## src/rtl/bus_pkg.sv

```systemverilog
// Shared definitions for the tri-state bus arbiter and its integrating level:
// the arbiter state encoding, the default bus data width used by the buffer
// instances, and the hold-counter width used when BUS_ARBITER_TIMEOUT_EN is defined.
package bus_pkg;

  typedef enum logic [1:0] {
    IDLE  = 2'd0,
    GRANT = 2'd1,
    TURN  = 2'd2
  } state_e;

  localparam int BUS_W  = 16;
  localparam int HOLD_W = 8;

endpackage

```

## src/rtl/bus_arbiter_rr_pick.sv

```systemverilog
// Combinational round-robin picker: finds the first set request bit searching
// upward from (last_owner + 1) mod N, wrapping around.
module rr_pick #(
  parameter int N = 4
) (
  input  logic [N-1:0]         req,
  input  logic [$clog2(N)-1:0] last_owner,
  output logic                 found,
  output logic [$clog2(N)-1:0] index
);

  localparam int IDW = $clog2(N);

  logic [IDW-1:0] cand_s;

  // Walk the offsets from farthest to nearest so the nearest hit wins last.
  always_comb begin
    found  = 1'b0;
    index  = '0;
    cand_s = '0;
    for (int i = N; i >= 1; i--) begin
      cand_s = IDW'((int'(last_owner) + i) % N);
      if (req[cand_s]) begin
        found = 1'b1;
        index = cand_s;
      end else begin
        found = found;
        index = index;
      end
    end
  end

endmodule

```

## src/rtl/bus_arbiter.sv

```systemverilog
// Round-robin arbiter for N requesters sharing one tri-state bus.
// Each grant is followed by one all-zero turnaround cycle on cs before the next owner.
// Optional feature: define BUS_ARBITER_TIMEOUT_EN to force release of an owner
// that keeps the bus for MAX_HOLD cycles, pulsing timeout on entry to TURN.
module bus_arbiter
  import bus_pkg::*;
#(
  parameter int N        = 4,
  parameter int MAX_HOLD = 16
) (
  input  logic                 clk,
  input  logic                 rst_n,
  input  logic [N-1:0]         req,
  input  logic [N-1:0]         done,
  output logic [N-1:0]         cs,
  output logic [$clog2(N)-1:0] gnt_id,
  output logic                 busy,
  output logic                 timeout
);

  localparam int IDW = $clog2(N);

  state_e         state_q, state_d;
  logic [N-1:0]   cs_q, cs_d;
  logic [IDW-1:0] gnt_id_q, gnt_id_d;
  logic [IDW-1:0] last_owner_q, last_owner_d;
  logic           busy_q, busy_d;

  logic           pick_found_s;
  logic [IDW-1:0] pick_idx_s;
  logic           natural_s;
  logic           force_s;
  logic           release_s;

  rr_pick #(.N(N)) u_rr_pick (
    .req        (req),
    .last_owner (last_owner_q),
    .found      (pick_found_s),
    .index      (pick_idx_s)
  );

  // Only the owner's own done/req can end its tenure; other bits are ignored.
  assign natural_s = done[gnt_id_q] | ~req[gnt_id_q];
  assign release_s = natural_s | force_s;

`ifdef BUS_ARBITER_TIMEOUT_EN
  localparam logic [HOLD_W-1:0] HOLD_LAST = HOLD_W'(MAX_HOLD - 1);

  logic [HOLD_W-1:0] hold_cnt_q, hold_cnt_d;
  logic              timeout_q, timeout_d;

  assign force_s = (state_q == GRANT) && (hold_cnt_q == HOLD_LAST);

  // Count cycles spent in GRANT; a forced release without a natural one pulses timeout.
  always_comb begin
    hold_cnt_d = '0;
    timeout_d  = 1'b0;
    if (state_q == GRANT) begin
      if (release_s) begin
        hold_cnt_d = '0;
        timeout_d  = force_s & ~natural_s;
      end else begin
        hold_cnt_d = hold_cnt_q + 8'd1;
        timeout_d  = 1'b0;
      end
    end else begin
      hold_cnt_d = '0;
      timeout_d  = 1'b0;
    end
  end

  // Hold counter and timeout pulse registers.
  always_ff @(posedge clk or negedge rst_n) begin
    if (!rst_n) begin
      hold_cnt_q <= '0;
      timeout_q  <= 1'b0;
    end else begin
      hold_cnt_q <= hold_cnt_d;
      timeout_q  <= timeout_d;
    end
  end

  assign timeout = timeout_q;
`else
  assign force_s = 1'b0;
  assign timeout = 1'b0;
`endif

  // Next-state and next-output logic; IDLE and TURN both arbitrate.
  always_comb begin
    state_d      = state_q;
    cs_d         = cs_q;
    gnt_id_d     = gnt_id_q;
    busy_d       = busy_q;
    last_owner_d = last_owner_q;
    case (state_q)
      IDLE, TURN: begin
        if (pick_found_s) begin
          state_d      = GRANT;
          cs_d         = {{(N-1){1'b0}}, 1'b1} << pick_idx_s;
          gnt_id_d     = pick_idx_s;
          busy_d       = 1'b1;
          last_owner_d = pick_idx_s;
        end else begin
          state_d  = IDLE;
          cs_d     = '0;
          gnt_id_d = '0;
          busy_d   = 1'b0;
        end
      end
      GRANT: begin
        if (release_s) begin
          state_d  = TURN;
          cs_d     = '0;
          gnt_id_d = '0;
          busy_d   = 1'b0;
        end else begin
          state_d  = GRANT;
          cs_d     = cs_q;
          gnt_id_d = gnt_id_q;
          busy_d   = 1'b1;
        end
      end
      default: begin
        state_d  = IDLE;
        cs_d     = '0;
        gnt_id_d = '0;
        busy_d   = 1'b0;
      end
    endcase
  end

  // State and registered outputs; reset clears cs asynchronously.
  always_ff @(posedge clk or negedge rst_n) begin
    if (!rst_n) begin
      state_q      <= IDLE;
      cs_q         <= '0;
      gnt_id_q     <= '0;
      busy_q       <= 1'b0;
      last_owner_q <= IDW'(N - 1);
    end else begin
      state_q      <= state_d;
      cs_q         <= cs_d;
      gnt_id_q     <= gnt_id_d;
      busy_q       <= busy_d;
      last_owner_q <= last_owner_d;
    end
  end

  assign cs     = cs_q;
  assign gnt_id = gnt_id_q;
  assign busy   = busy_q;

endmodule

```

## config.mk

```make
export PLATFORM = ihp-sg13g2
export DESIGN_NAME = bus_arbiter
export DESIGN_NICKNAME = d
export VERILOG_FILES = /design/src/rtl/bus_pkg.sv /design/src/rtl/bus_arbiter_rr_pick.sv /design/src/rtl/bus_arbiter.sv
export SDC_FILE = /design/constraint.sdc
export NUM_CORES = 1
export LEC_CHECK = 0
export BUFFER_PORTS_ARGS = -buffer_cell sg13g2_buf_2
export CORE_AREA = 18 18 81 84
export CTS_CLUSTER_DIAMETER = 100
export CTS_CLUSTER_SIZE = 8
export DETAILED_ROUTE_END_ITERATION = 8
export DIE_AREA = 0 0 99 102
export PLACE_DENSITY = 0.53
export REMOVE_ABC_BUFFERS = 1
export SLEW_MARGIN = 20
export SYNTH_ARGS = -nofsm -noshare
export SYNTH_HDL_FRONTEND = slang
export SYNTH_SLANG_ARGS = --single-unit
export TNS_END_PERCENT = 20
```

## constraint.sdc

```tcl
create_clock -name clk -period 0.8 [get_ports clk]
set_input_delay 0.16 -clock clk [delete_from_list [all_inputs] [get_ports clk]]
set_output_delay 0.16 -clock clk [all_outputs]
set_load 0.005 [all_outputs]
```

==> flow_metrics.tcl, run 1 <==
set metrics [dict create \
    status "finished, violations left" \
    violations "setup timing" \
    fill_cells 293 \
    setup_viol 6 \
    cp-start-kind "flop" \
    synth-simple-area-share_pct 26.0 \
    gp_congestion 0.451 \
    cts-root-buf "buf_2" \
    postLayoutCoreUtil_pct 31.0 \
    seqPwrFrac_pct 56.1 \
    maxCapViolCount 0 \
    synth_top_flop_cell "dfrbpq_1" \
    clkPwrFrac_pct 8.9 \
    drtIter0Drc 25 \
    ios 18 \
    vdd_drop_max_mv 7.21 \
    synth_area_per_cell_um2 16.7 \
    syn_area_um2 954 \
    drtAntennaViolNets 0 \
    p_per_area_nw_per_um2 1540 \
    cts.sinks 10 \
    hpwl_um 1680 \
    vias 493 \
    antenna_found_initial 0 \
    worst_slack_ns -0.0767 \
    nets 103 \
    yosysTopAreaCellShare_pct 51.3 \
    cp.arrival_ns 0.91 \
    synthDistinctLibCells 20 \
    period_needed_ns 0.877 \
    synthTopCellsByCount "dfrbpq_1, nor2b_1, o21ai_1" \
    antennaDiodeCount 0 \
    cts_buffers 3 \
    io_buffers 16 \
    core_um2 4010 \
    fmaxAchievable_mhz 1140 \
    grt_max_degree 9 \
    globalRoute.totalOverflow 0 \
    timing.final.crit_share_pct 110 \
    cp_data_required_time_ns 0.83 \
    synthMuxAreaShare_pct 5.89 \
    drc 0 \
    total_power_uw 1920 \
    fanout_violations 0 \
    wirelength_um 1980 \
    rsz0062_at_grt "yes" \
    synth_most_common_cell "dfrbpq_1" \
    critical_path_class "flop to flop" \
    synth_top_cell_by_area "dfrbpq_1" \
    placementRows 17 \
    worstSetupEndpointType "flop" \
    slowest_stage "dfrbpq_2" \
    syn2layout_area_growth_pct 30.4 \
    skew_ns 0.00254 \
    die_h_um 102 \
    cts_tree "built" \
    max_stage_delay_ns 0.21 \
    combPwrFrac_pct 35.0 \
    synth_xor_area_share_pct 0 \
    drive_gt1_share_pct 28.6 \
    postLayoutCellArea_um2 1240 \
    final_hold_viol_count 0 \
    holdWs_ns 0.177 \
    swShare_pct 26.2 \
    pre_cts_slack_ns -0.137 \
    first_global_vias 543 \
    start_util_pct 23.8 \
    path_max_fanout 4 \
    grt_pass1_wl_um 3300 \
    path_cells "a21oi_1, a221oi_1, buf_2, nand2_2, buf_1, o21ai_1" \
    track_usage_pct 3.00 \
    netSwitchingPower_uw 503 \
    synth_compound_area_share_pct 14.6 \
    die-area_um2 10100 \
    yosysSeqAreaShare_pct 51.3 \
    hp-class "input pin to asynchronous set/reset pin" \
    yosysWarnings 1 \
    firstDrtPassIters 4 \
    relSlewSlack_pct 92.7 \
    nWellTaps 0 \
    cts_hold_buf 0 \
    cts_buffer_depth 2 \
    syn_inst 57 \
    vias_per_cell 5.42 \
    finalMaxSlewViolations 0 \
    die-width_um 99 \
    drt-wirelength-per-cell_um 21.7 \
    cts_max_level 1 \
    p_int_uw 1410 \
    synth_comb_area_leader "simple AND/OR/NAND/NOR gates" \
    ys_top_cells_by_area "dfrbpq_1, nor2b_1, o21ai_1, nand3_1, mux4_1" \
    clk_latency_ns 0.16 \
    cts.reportedPaths.clkPinSlew_ns 0.06 \
    worst_pin_slew_ns 0.182 \
    leakage_uw 0.173 \
    post_dp_cell_area_um2 1210 \
    synth_seq_cells 10 \
]
stage by stage:
stage | cells | setup TNS, ns
after global routing | 91 | -0.782
final | 91 | -0.243
after detailed placement | 87 | -0.851
after CTS | 91 | -0.317
after floorplan | 56 | -0.00305
after global placement | 87 | -0.766
state kept, by name, summed over array words and instances (netlist names):
name,flops
cs,4
state_q,2
gnt_id,2
last_owner_q,2
worst max-delay path: cells and delay by family (launching register included):
kind | cells | cell delay, ns
DFF | 1 | 0.21
and+or+nand+nor | 1 | 0.06
AOI/OAI and AO/OA | 3 | 0.28
buffers and inverters | 2 | 0.21
routing by layer:
metal   part of all wire (%)  vias up  global-route usage, %  routed length, um
Metal1                     -      273                      -                  -
Metal2                    61      209                   8.46               1210
Metal3                    38       11                   4.01                749
Metal4                  0.96        0                      0                 19
Metal5                     0        -                      0                  0
placed cells by master, fill, tap and decap left out:
| master | count |
|---|---|
| nand2_1 | 2 |
| nand2b_1 | 3 |
| or2_2 | 1 |
| tielo | 1 |
| a21oi_1 | 4 |
| nor2b_1 | 7 |
| and2_1 | 1 |
| dfrbpq_2 | 2 |
| and3_1 | 1 |
| o21ai_1 | 7 |
| buf_2 | 22 |
| inv_1 | 1 |
| or2_1 | 1 |
| nor2_1 | 5 |
| buf_1 | 13 |
| nand2_2 | 1 |
| a21o_1 | 2 |
| dfrbpq_1 | 8 |
| a221oi_1 | 1 |
| mux4_1 | 1 |
| mux2_1 | 1 |
| nand3_1 | 6 |
area by class of cell:
cell class | instances | area [um2] | share of cell area [%]
Inverter | 1 | 5.44 | 0.437
Clock buffer | 3 | 27.2 | 2.19
Tie cell | 1 | 7.26 | 0.583
Sequential cell | 10 | 494 | 39.7
Timing Repair Buffer | 32 | 267 | 21.4
Multi-Input combinational cell | 44 | 445 | 35.7
repair_timing:
item | in CTS | in global routing
cloned | 0 | 0
gates resized for setup | 2 | 0
setup buffers | 1 | 0
setup endpoints to repair | 8 | 9
pin swaps | 3 | 0
cells by family (layout without fill, tap and decap cells):
family | count (synthesis) | count (layout)
AOI/OAI and AO/OA | 14 | 14
buffers and inverters | 2 | 36
DFF | 10 | 10
muxes | 2 | 2
other | 1 | 1
and+or+nand+nor | 28 | 28
power by group through the flow:
stage | sequential [uW] | combinational, uW | clock, uW
CTS | 1080 | 687 | 184
detailed placement | 1090 | 670 | 0
floorplan | 1080 | 337 | 0
global route | 1100 | 769 | 204
global placement | 1080 | 670 | 0
finish | 1080 | 671 | 171
path summary, 6_finish.rpt:
| check | startpoint | to | slack [ns] | cells past startpoint |
|---|---|---|---|---|
| max | last_owner_q[0] | gnt_id[1] | -0.08 | 6 |
| max reg2reg | last_owner_q[0] | gnt_id[1] | -0.08 | 6 |
| min | rst_n | cs[1] | 0.18 | 1 |
| min in group clk | cs[3] | cs[3] | 0.29 | 2 |
| min reg2reg | cs[3] | cs[3] | 0.29 | 2 |
| max in group asynchronous | rst_n | state_q[0] | 0.43 | 2 |
No activity file was read; power rests on OpenSTA's default activity.
==> run 2, diff against run 1 <==
--- a/config.mk
+++ b/config.mk
@@ -11,7 +11,7 @@
 export CTS_CLUSTER_SIZE = 8
 export DETAILED_ROUTE_END_ITERATION = 8
 export DIE_AREA = 0 0 99 102
-export PLACE_DENSITY = 0.53
+export PLACE_DENSITY = 0.52
 export REMOVE_ABC_BUFFERS = 1
 export SLEW_MARGIN = 20
 export SYNTH_ARGS = -nofsm -noshare
==> constraint.sdc (replaced) <==
create_clock -name clk -period 0.9 [get_ports clk]
set_input_delay 0.18 -clock clk [delete_from_list [all_inputs] [get_ports clk]]
set_output_delay 0.18 -clock clk [all_outputs]
set_load 0.005 [all_outputs]
==> flow_metrics.tcl, run 2 (synthesis results as in run 1) <==
set metrics [dict create \
    status "finished, final reports clean" \
    vias_per_cell 5.49 \
    maxCapViolCount 0 \
    final_hold_viol_count 0 \
    io_buffers 16 \
    syn2layout_area_growth_pct 24.3 \
    vdd_drop_max_mv 7.08 \
    setup_viol 0 \
    critical_path_class "flop to flop" \
    firstDrtPassIters 4 \
    postLayoutCoreUtil_pct 29.6 \
    die-area_um2 10100 \
    cp_data_required_time_ns 0.93 \
    fanout_violations 0 \
    nWellTaps 0 \
    wirelength_um 1870 \
    drc 0 \
    path_max_fanout 4 \
    timing.final.crit_share_pct 94.8 \
    cts_buffers 3 \
    core_um2 4010 \
    skew_ns 0.00441 \
    drt-wirelength-per-cell_um 22.5 \
    worstSetupEndpointType "flop" \
    grt_pass1_wl_um 2990 \
    total_power_uw 1640 \
    postLayoutCellArea_um2 1190 \
    start_util_pct 23.8 \
    final_common_cell "buf_2" \
    hp-class "input pin to asynchronous set/reset pin" \
    cts.reportedPaths.clkPinSlew_ns 0.06 \
    drive_gt1_share_pct 31.3 \
    metal4_length_um 6 \
    track_usage_pct 2.75 \
    wirelength_metal2_um 1180 \
    vias 456 \
    pre_cts_slack_ns -0.0415 \
    grt_max_degree 9 \
    mostFrequentLayoutCells "buf_2, dfrbpq_1, nor2b_1, o21ai_1" \
    multiInputGateArea_um2 448 \
    largest_reg_flops 4 \
    cts.sinks 10 \
    cp-start-kind "flop" \
    rsz0062_at_grt "yes" \
    ff_latch_area_um2 492 \
    globalRoute.totalOverflow 0 \
    cp.arrival_ns 0.88 \
    period_needed_ns 0.853 \
    fmaxAchievable_mhz 1170 \
    path_buf_inv 1 \
    cts_buffer_depth 2 \
    nets 95 \
    placementRows 17 \
    die-width_um 99 \
    ios 18 \
    leakage_uw 0.181 \
    crit_family "compound AO/OA/AOI/OAI gates" \
    fill_cells 280 \
    p_per_area_nw_per_um2 1390 \
    slowest_stage "dfrbpq_2" \
    path_cells "and2_1, a221oi_1, buf_2, nand2_2, o21ai_1" \
    antennaDiodeCount 0 \
    finalMaxSlewViolations 0 \
    metal3WireLength_um 681 \
    hpwl_um 1590 \
    relSlewSlack_pct 92.9 \
    first_global_vias 482 \
    worst_slack_ns 0.0472 \
    drtAntennaViolNets 0 \
    antenna_found_initial 0 \
    routed.top_layer "Metal4" \
    cts_max_level 1 \
    cts-root-buf "buf_2" \
    post_dp_cell_area_um2 1150 \
    die_h_um 102 \
    gp_congestion 0.451 \
    max_stage_delay_ns 0.20 \
    cts_tree "built" \
    clk_latency_ns 0.16 \
    drtIter0Drc 13 \
    worst_pin_slew_ns 0.177 \
]
run 2: path summary, 6_finish.rpt:
| check | depth (start not counted) | slack, ns | from | to |
|---|---|---|---|---|
| max | 5 | 0.05 | last_owner_q[0] | cs[2] |
| min | 1 | 0.20 | rst_n | cs[1] |
| max reg2reg | 5 | 0.05 | last_owner_q[0] | cs[2] |
| min reg2reg | 2 | 0.29 | cs[3] | cs[3] |
| max in group asynchronous | 2 | 0.51 | rst_n | gnt_id[1] |
| min in group clk | 2 | 0.29 | cs[3] | cs[3] |
run 2: report_power, final:
part	switching [uW]	internal (uW)
clock	86.3	66.2
sequential	92.1	873
combinational	248	277
run 2: per-stage QoR:
step,setup TNS (ns),hold slack [ns],cells
after floorplan,0,0.274,56
after global placement,-0.142,0.280,80
after detailed placement,-0.175,0.281,80
after CTS,0,0.191,83
after global routing,-0.0218,0.183,83
final,0,0.198,83
run 2: routing by layer:
metal / up-vias / track usage [%]
Metal1: 260 / -
Metal2: 192 / 7.62
Metal3: 4 / 3.79
Metal4: 0 / 0
Metal5: - / 0
run 2: what timing repair did:
item | in CTS | in global routing
gates resized for setup | 0 | 3
setup buffers | 0 | 0
setup endpoints to repair | 0 | 9
hold buffers | 0 | 0
run 2: cell type report:
type	count	share of cell area, %
Sequential cell	10	41.4
Multi-Input combinational cell	44	37.8
Timing Repair Buffer	24	17.4
Clock buffer	3	2.29
Tie cell	1	0.612
Inverter	1	0.459
==> run 3, diff against run 2 <==
--- a/config.mk
+++ b/config.mk
@@ -11,7 +11,6 @@
 export CTS_CLUSTER_SIZE = 8
 export DETAILED_ROUTE_END_ITERATION = 8
 export DIE_AREA = 0 0 99 102
-export PLACE_DENSITY = 0.52
 export REMOVE_ABC_BUFFERS = 1
 export SLEW_MARGIN = 20
 export SYNTH_ARGS = -nofsm -noshare
==> flow_metrics.tcl, run 3 (synthesis results as in run 1) <==
set metrics [dict create \
    layout.cells.non_filler 87 \
    gp_congestion 0.456 \
    hpwl_um 1580 \
    period_needed_ns 0.899 \
    timing.final.crit_share_pct 99.9 \
    rsz0062_at_grt "yes" \
    mostFrequentLayoutCells "buf_2, buf_1, dfrbpq_1" \
    firstDrtPassIters 3 \
    die_h_um 102 \
    gr-usage-metal4_pct 0 \
    cts_buffers 3 \
    worstSetupEndpointType "flop" \
    cts_tree "built" \
    cts_buffer_depth 2 \
    p_per_area_nw_per_um2 1370 \
    placementRows 17 \
    fanout_violations 0 \
    skew_ns 0.00245 \
    cp.arrival_ns 0.92 \
    final_hold_viol_count 0 \
    grt_util_metal3_pct 4.05 \
    path_cells "and2_1, a221oi_1, buf_2, nand2_2, o21ai_1" \
    cts-root-buf "buf_2" \
    status "finished, final reports clean" \
    crit_family "compound AO/OA/AOI/OAI gates" \
    first_global_vias 481 \
    drc 0 \
    fmaxAchievable_mhz 1110 \
    drive_gt1_share_pct 28.7 \
    relSlewSlack_pct 93.2 \
    io_buffers 16 \
    grt_util_metal2_pct 7.29 \
    syn2layout_area_growth_pct 27.0 \
    largest_reg_flops 4 \
    slowest_stage "dfrbpq_2" \
    wirelength_um 1870 \
    die-width_um 99 \
    fill_cells 277 \
    core_um2 4010 \
    clk_latency_ns 0.16 \
    maxCapViolCount 0 \
    critical_path_class "flop to flop" \
    nWellTaps 0 \
    finalMaxSlewViolations 0 \
    cts.sinks 10 \
    drtIter0Drc 46 \
    grt_pass1_wl_um 3070 \
    drt-wirelength-per-cell_um 21.5 \
    cts_max_level 1 \
    ios 18 \
    path_buf_inv 1 \
    postLayoutCoreUtil_pct 30.2 \
    max_stage_delay_ns 0.21 \
    nets 99 \
    antennaDiodeCount 0 \
    drtAntennaViolNets 0 \
    tns_ns 0 \
    setup_viol 0 \
    leakage_uw 0.179 \
    die-area_um2 10100 \
    pre_cts_slack_ns -0.0494 \
    globalRoute.totalOverflow 0 \
    holdWs_ns 0.197 \
    start_util_pct 23.8 \
    final_common_cell "buf_2" \
    vias_per_cell 5.37 \
    antenna_found_initial 0 \
    cp-start-kind "flop" \
    dp_cells 83 \
    cts.reportedPaths.clkPinSlew_ns 0.06 \
    worst_slack_ns 0.000807 \
    grt_busiest_layer "Metal2" \
    cp_data_required_time_ns 0.92 \
    track_usage_pct 2.75 \
    worst_pin_slew_ns 0.171 \
    path_max_fanout 4 \
    vdd_drop_max_mv 5.94 \
    vias 467 \
    hp-class "input pin to asynchronous set/reset pin" \
    grt_max_degree 9 \
]
## run 3: cell types whose count changed in the layout (fill, tap and decap cells not counted), sizes merged
cell  previous run  this run
buf             27        31
## run 3: final timing paths
kind	startpoint	end	slack (ns)	depth (start not counted)
worst max register to register	last_owner_q[0]	cs[3]	0.0008	5
worst min register to register	cs[0]	cs[0]	0.30	2
worst min-delay path	rst_n	last_owner_q[1]	0.20	1
min in group clk	cs[0]	cs[0]	0.30	2
max in group asynchronous	rst_n	gnt_id[1]	0.51	2
worst max-delay path	last_owner_q[0]	cs[3]	0.0008	5
## run 3: layout make-up
class	instances	area (um2)	area share, %
clock buffer	3	27.2	2.25
inverter	1	5.44	0.449
multi-input combinational	44	445	36.7
sequential	10	492	40.6
tie	1	7.26	0.599
timing repair buffer	28	236	19.5
## run 3: report_power, final
group          switching [uW]  internal (uW)  total, uW
Combinational             268            288        556
Sequential               82.3            873        956
Clock                    85.6           66.2        152
Total                     436           1230       1660
## run 3: per-layer routing
layer | part of all wire, % | routed length (um)
Metal3 | 39 | 722
Metal4 | 0.91 | 17
Metal2 | 60 | 1130
Metal5 | 0 | 0
## run 3: what timing repair did
| item | in CTS | in global routing |
|---|---|---|
| hold endpoints to repair | 0 | 0 |
| pin swaps | 1 | 0 |
| gates resized for setup | 1 | 1 |
| setup buffers | 1 | 0 |
| setup endpoints to repair | 2 | 4 |
| hold buffers | 0 | 0 |
## run 3: worst register-to-register path: stages, from the launching register on
cell,delay [ns]
dfrbpq_2,0.21
and2_1,0.09
a221oi_1,0.17
buf_2,0.14
nand2_2,0.07
o21ai_1,0.10
## run 3: stage by stage
| stage | total power (uW) | instance area, um2 |
|---|---|---|
| 2_1_floorplan | 1260 | 947 |
| 3_3_place_gp | 1510 | 1180 |
| 3_5_place_dp | 1520 | 1180 |
| 4_1_cts | 1680 | 1210 |
| 5_1_grt | 1790 | 1210 |
| 6_report | 1660 | 1210 |
